[config.mk]
export PLATFORM = asap7
export DESIGN_NAME = return_stack
export DESIGN_NICKNAME = d
export VERILOG_FILES = /design/src/rtl/return_stack.sv
export SDC_FILE = /design/constraint.sdc
export NUM_CORES = 1
export LEC_CHECK = 0
export ABC_CLOCK_PERIOD_IN_PS = 218
export CORE_UTILIZATION = 57
export CORNER = TC
export CTS_CLUSTER_SIZE = 12
export DETAILED_ROUTE_END_ITERATION = 8
export DONT_BUFFER_PORTS = 1
export PLACE_DENSITY = 0.83
export RECOVER_POWER = 50
export SYNTH_ARGS = -nofsm -noshare
export SYNTH_HDL_FRONTEND = slang
export SYNTH_SLANG_ARGS = --single-unit
[constraint.sdc]
# times in ps, capacitances in fF
create_clock -name clk_in -period 218 [get_ports clk_in]
set_input_delay 21.8 -clock clk_in [delete_from_list [all_inputs] [get_ports clk_in]]
set_output_delay 21.8 -clock clk_in [all_outputs]
set_load 5 [all_outputs]
[src/rtl/return_stack.sv]
// -----------------------------------------------------------------------------
// return_stack
//   Circular hardware call/return stack for the iCEPIC core. CALL pushes the
//   return address, RETURN/RETLW/RETFIE pops it. The current top entry is
//   always visible on stack_addr_out so the PC can load it on the same edge
//   that retires the pop. Pushing onto a full stack silently overwrites the
//   oldest entry. Sticky overflow/underflow flags are provided for debug.
//
// Ports
//   clk_in          in   1          single clock, rising edge
//   reset_in        in   1          synchronous active-high reset, wins over push/pop
//   push_in         in   1          push push_addr_in this cycle (CALL)
//   pop_in          in   1          pop the top entry this cycle (RETURN)
//   push_addr_in    in   ADDR_W     return address to store
//   stack_addr_out  out  ADDR_W     current top entry, mem[sp-1]
//   depth_out       out  PTR_W+1    valid entries 0..DEPTH, saturating
//   overflow_out    out  1          sticky: push seen while full
//   underflow_out   out  1          sticky: pop seen while empty
// -----------------------------------------------------------------------------
module return_stack #(
  parameter int DEPTH  = 8,
  parameter int ADDR_W = 12
) (
  input  logic                     clk_in,
  input  logic                     reset_in,
  input  logic                     push_in,
  input  logic                     pop_in,
  input  logic [ADDR_W-1:0]        push_addr_in,
  output logic [ADDR_W-1:0]        stack_addr_out,
  output logic [$clog2(DEPTH):0]   depth_out,
  output logic                     overflow_out,
  output logic                     underflow_out
);

  localparam int PTR_W = $clog2(DEPTH);
  localparam logic [PTR_W:0] FULL_C  = (PTR_W + 1)'(DEPTH);
  localparam logic [PTR_W:0] EMPTY_C = '0;
  localparam logic [PTR_W-1:0] ONE_P = PTR_W'(1);
  localparam logic [PTR_W:0]   ONE_D = (PTR_W + 1)'(1);

  logic [ADDR_W-1:0] mem_r [DEPTH];
  logic [PTR_W-1:0]  sp_r;
  logic [PTR_W:0]    depth_r;
  logic              overflow_r;
  logic              underflow_r;

  logic [PTR_W-1:0]  top_idx_s;
  logic [PTR_W-1:0]  sp_nxt_s;
  logic [PTR_W:0]    depth_nxt_s;
  logic              overflow_nxt_s;
  logic              underflow_nxt_s;
  logic              wr_en_s;
  logic [PTR_W-1:0]  wr_idx_s;

  // sp points at the next free slot, so the top lives one below (mod DEPTH).
  assign top_idx_s      = sp_r - ONE_P;
  assign stack_addr_out = mem_r[top_idx_s];
  assign depth_out      = depth_r;
  assign overflow_out   = overflow_r;
  assign underflow_out  = underflow_r;

  // Next-state decode for pointer, depth, flags and the storage write port.
  always_comb begin
    sp_nxt_s        = sp_r;
    depth_nxt_s     = depth_r;
    overflow_nxt_s  = overflow_r;
    underflow_nxt_s = underflow_r;
    wr_en_s         = 1'b0;
    wr_idx_s        = sp_r;
    case ({push_in, pop_in})
      2'b11: begin
        // Replace top in place: pointer, depth and flags untouched, even when
        // empty (then the slot below sp is rewritten but stays outside depth).
        wr_en_s  = 1'b1;
        wr_idx_s = top_idx_s;
      end
      2'b10: begin
        wr_en_s  = 1'b1;
        wr_idx_s = sp_r;
        sp_nxt_s = sp_r + ONE_P;
        if (depth_r == FULL_C) begin
          // Pointer wrap overwrites the oldest entry; depth stays saturated.
          overflow_nxt_s = 1'b1;
        end else begin
          depth_nxt_s = depth_r + ONE_D;
        end
      end
      2'b01: begin
        // sp wraps even on an empty pop so the pointer stays circular.
        sp_nxt_s = sp_r - ONE_P;
        if (depth_r == EMPTY_C) begin
          underflow_nxt_s = 1'b1;
        end else begin
          depth_nxt_s = depth_r - ONE_D;
        end
      end
      default: begin
        sp_nxt_s = sp_r;
      end
    endcase
  end

  // Control state registers: pointer, depth and sticky flags.
  always_ff @(posedge clk_in) begin
    if (reset_in) begin
      sp_r        <= '0;
      depth_r     <= '0;
      overflow_r  <= 1'b0;
      underflow_r <= 1'b0;
    end else begin
      sp_r        <= sp_nxt_s;
      depth_r     <= depth_nxt_s;
      overflow_r  <= overflow_nxt_s;
      underflow_r <= underflow_nxt_s;
    end
  end

  // Entry storage: cleared on reset so stack_addr_out reads zero afterwards.
  always_ff @(posedge clk_in) begin
    if (reset_in) begin
      for (int i = 0; i < DEPTH; i++) begin
        mem_r[i] <= '0;
      end
    end else if (wr_en_s) begin
      mem_r[wr_idx_s] <= push_addr_in;
    end
  end

endmodule

Word level (Yosys, flattened, before mapping)
Memories as Yosys holds them, arrays and structs flattened.
Index checks and enable logic that the tools add are counted.
{"block": "op_classes", "n_addsub": 4, "n_eq_ne": 6, "n_mux": 14, "reduce_logical": 7}
{"op": "$mux W12", "count": 1}
{"op": "$reduce_or A12 Y1", "count": 1}
{"op": "$mux W4", "count": 2}
{"op": "$pmux W4 S2", "count": 1}
{"op": "$mux W1", "count": 7}
{"op": "$mux W3", "count": 2}
{"op": "$pmux W3 S2", "count": 1}
{"op": "$add A4 B1 Y4 const B", "count": 1}
{"op": "$eq A2 B2 Y1 const B", "count": 2}
{"op": "$eq A4 B4 Y1 const B", "count": 1}
{"op": "$logic_not A4 Y1", "count": 1}
{"op": "$ne A2 B2 Y1 const B", "count": 2}
{"op": "$reduce_and A2 Y1", "count": 2}
{"op": "$sub A4 B1 Y4 const B", "count": 1}
{"op": "$add A3 B1 Y3 const B", "count": 1}
{"op": "$reduce_and A3 Y1", "count": 1}
{"op": "$sub A3 B1 Y3 const B", "count": 1}
{"op": "$eq A2 B1 Y1 const B", "count": 1}
{"op": "$reduce_bool A2 Y1", "count": 1}
{"op": "$reduce_or A2 Y1", "count": 1}
{"block": "totals", "regBits": 9, "ram_bits": 96, "input_bits": 16, "out_inout_bits": 18, "elab_cells": 36, "n_memories": 1}
{"name": "mem_r", "words": 8, "word_bits": 12, "rd": 1, "rd_ports_with_merged_regs": 0, "wr": 8, "line_no": "41", "text": "logic [ADDR_W-1:0] mem_r [DEPTH];"}

Logic depth before layout (Yosys ltp)
{"block": "depth", "word_depth": 8, "depth_mapped": 7, "mapped_depth_nobuf": 4}

Least setup slack after synthesis
Ideal clock, no wire load.
{"block": "synth_path", "path_type": "reg-to-output", "startpoint": "register sp_r[1]", "endpoint": "output stack_addr_out[7]", "arrival_time_ps": 228.6, "path_slack_ps": -32.4, "path_stages_with_launch": 7, "cell_sequence": "DFFHQNx1 -> BUFx3 -> BUFx2 -> NAND2x1 -> OA211x2 -> AO21x1 -> OA21x2"}
{"block": "synth_between", "elab_chain_cells": 2}
{"element": "from (decl)", "line_no": "42", "text": "logic [PTR_W-1:0] sp_r;"}
{"element": "from (signal assigned)", "line_no": "111", "text": "sp_r <= sp_nxt_s;"}
{"element": "$sub A3 B1 Y3", "line_no": "56", "text": "assign top_idx_s = sp_r - ONE_P;"}
{"element": "$mem_v2 Z8 W12"}
{"element": "to (decl)", "line_no": "29", "text": "output logic [ADDR_W-1:0] stack_addr_out,"}
No other way between the ends.

Worst setup path after layout
{"block": "layout_path", "startpoint": "register sp_r[1]", "endpoint": "output stack_addr_out[10]"}
Same word-level chain as after synthesis.

==> metrics.yaml <==
route:
  viasPerCell: 7.69
  wl_um: 1820
  antenna_left: 0
  wl_per_cell_um: 2.28
  drt_iter0_drc: 120
  vias: 6134
  drt_pass1_iterations: 2
  drc_errors: 0
worst_setup_path:
  crit_fanout: 4
  worstPathRequired_ps: 196
  crit_chain: "BUFx4f -> NAND2x1 -> XNOR2x2 -> OR3x1 -> OA211x2"
  worst_setup_path_end_kind: "primary output"
  reg2reg_slack_ps: -77
  cp_slowest_cell: "DFFHQNx3"
  cpPeakStageDelay_ps: 83
  worstPathArrival_ps: 309
  path_class: "reg -> out"
  start_kind: "register"
power_and_ir_drop:
  power_density_nw_per_um2: 14400
  pwr-share-seq: 0.471
  p_clk_frac: 0.207
  p_sw_mw: 0.453
  comb_power_share: 0.322
  power.leakage_nw: 99.3
  ir_drop_mv: 4.37
  switching_share: 0.326
  p_int_mw: 0.939
final_layout:
  drive_gt1_frac: 0.442
  fin_cells: 798
  num_antenna_cells: 0
  syn_to_final_growth_pct: 9.39
  nets: 719
  final_core_util: 0.643
  fillers: 680
global_routing:
  overflow: 0
  grt_usage: 0.105
  grt_max_degree: 89
  grtUsagem4: 0.0238
  top_usage_layer: "M3"
  m3_usage: 0.230
  grt_pass1_wl_um: 2840
  grt_pass1_vias: 5706
  m2_usage: 0.227
floorplan:
  io_pins: 34
  start_util: 0.587
  dieArea_um2: 209
  chipWidth_um: 14.5
  row_count: 45
  core_area_um2: 151
  fp.dieH_um: 14.5
yosys:
  ys_seq_area_frac: 0.345
  synth_area_um2: 88.6
  syn_inst: 661
  ys_types: 32
  synth.avg_cell_area_um2: 0.134
  syn_nets: 677
  synth_top_area_frac: 0.345
  ys_seq_elements: 105
  yosysTopAreaCell: "DFFHQNx1"
  synthTopCellsByArea: "DFFHQNx1, OA21x2, AO211x2, OA211x2, AO21x1"
  yosysWarnings: 1
clock_network:
  clkTransAtPathRegs_ps: 31
  htree_levels: 3
  cts_sinks: 105
  cts_buffers: 9
  cts.path.max_buffers: 2
  cts_tree: "done"
  clock_latency_ps: 67
  root_buffer: "BUFx4"
status:
  outcome: "finished, violations left"
  violations: "negative setup slack"
timing:
  drv_slew: 0
  min_period_ps: 331
  finClkSkew_ps: 5.45
  setup_viol: 109
  min_period_over_period: 1.52
  hold_viol: 0
  max_slew_margin: 0.351
  worst_slew_pin_slew_ps: 208
  final.setup.worst_slack_ps: -113
  grt_setup_unrepaired: "yes"
  fmax_mhz: 3030
job:
  cap_viol_max_count: 0
place:
  dp_slack_ps: -48.1
  place_congestion: 0.573
  port_buffers: 0
  dpl.hpwl_um: 1230
  placed_cells: 737
worst_hold_path:
  hold_class: "in -> reg"
==> cell usage in the layout (no fill, tap or decap), drive strengths merged <==
master	synthesis	routed
OAI21	37	37
AO21	51	51
NOR2	48	48
XNOR2	7	7
OR3	19	19
AND4	2	2
AND5	2	2
DFFHQN	105	105
INV	60	63
AND2	4	4
AOI21	7	7
NAND2	36	36
AO211	36	36
OR2	3	3
OR4	6	6
OR5	4	4
AND3	5	5
NOR3	13	13
NAND3	1	1
BUF	76	120
OA211	48	48
OA21	88	88
AO32	1	1
XOR2	1	1
AOI22	1	1
==> metrics by stage <==
step	total power, mW	area [um2]	hold slack, ps	setup TNS [ps]
global route	1.42	97.0	1.69	-7295
floorplan	1.03	89.4	51.9	-1575
finish	1.39	97.0	3.76	-6868
CTS	1.37	96.2	2.95	-6041
global placement	1.05	90.8	26.3	-3783
detailed placement	1.06	90.8	25.9	-3989
==> worst paths after layout <==
check	startpoint	endpoint	cells past startpoint
hold / removal	push_addr_in[2]	mem_r[2][2]	3
setup reg to reg	sp_r[1]	mem_r[7][3]	8
setup / recovery	sp_r[1]	stack_addr_out[10]	5
hold reg to reg	mem_r[6][2]	mem_r[6][2]	2
==> worst max-delay path, delay by kind of cell (launching register included) <==
family                    cells  cell delay [ps]
buffers and inverters         1               29
DFF                           1               83
and+or+nand+nor               2               43
AOI/OAI and AO/OA             1               47
xor gates and xnor gates      1               37
==> cell families after synthesis <==
| logic type | share of synthesized area |
|---|---|
| flops | 0.345 |
| buf+inv | 0.111 |
| simple gates | 0.158 |
| xor+xnor | 0.0148 |
| compound gates | 0.370 |
==> routing by layer <==
| metal | vias up | wire [um] |
|---|---|---|
| M4 | 32 | 176 |
| M3 | 362 | 959 |
| M5 | 0 | 41 |
| M6 | 0 | 0 |
| M2 | 3380 | 640 |
| M7 | - | 0 |
| M1 | 2360 | - |
==> registers in the layout, indices dropped and copies added, names as in the netlist <==
name,flops
sp_r,3
depth_out,4
underflow_out,1
overflow_out,1
mem_r,96
==> timing repair <==
action	in CTS	in global routing
endpoints found under the setup margin	110	110
hold buffers	29	0
hold endpoints to repair	103	0
pin swaps	17	4
cloned	2	3
setup buffers	11	1
==> power by group through the flow <==
stage                     clock [mW]  combinational (mW)  sequential [mW]
after global placement             0               0.369            0.684
final                          0.288               0.448            0.656
after detailed placement           0               0.374            0.685
after floorplan                    0               0.356            0.677
after CTS                      0.288               0.431            0.656
after global routing           0.303               0.465            0.658
==> Yosys cell counts <==
cell and instances:
AND2x2 4, AND3x1 5, AND4x1 2, AND5x1 1, AND5x2 1, AO211x2 36
AO21x1 51, AO32x1 1, AOI21x1 7, AOI22x1 1, BUFx12f 3, BUFx2 43
BUFx3 14, BUFx4f 5, BUFx5 3, BUFx6f 8, DFFHQNx1 105, INVx1 60
NAND2x1 36, NAND3x1 1, NOR2x1 48, NOR3x1 13, OA211x2 48, OA21x2 88
OAI21x1 37, OR2x2 3, OR3x1 19, OR4x1 6, OR5x1 4, XNOR2x1 1
XNOR2x2 6, XOR2x1 1
==> final cells by class <==
class	instances	area, um2	area share
clock inverters	3	0.219	0.00226
multi-input cells	420	48.2	0.497
inverters	60	2.64	0.0272
repair buffers	107	11.4	0.117
flip-flops and latches	105	30.6	0.316
well taps	90	2.62	0.0271
clock buffers	13	1.25	0.0129
(Power assumes the default switching activity.)
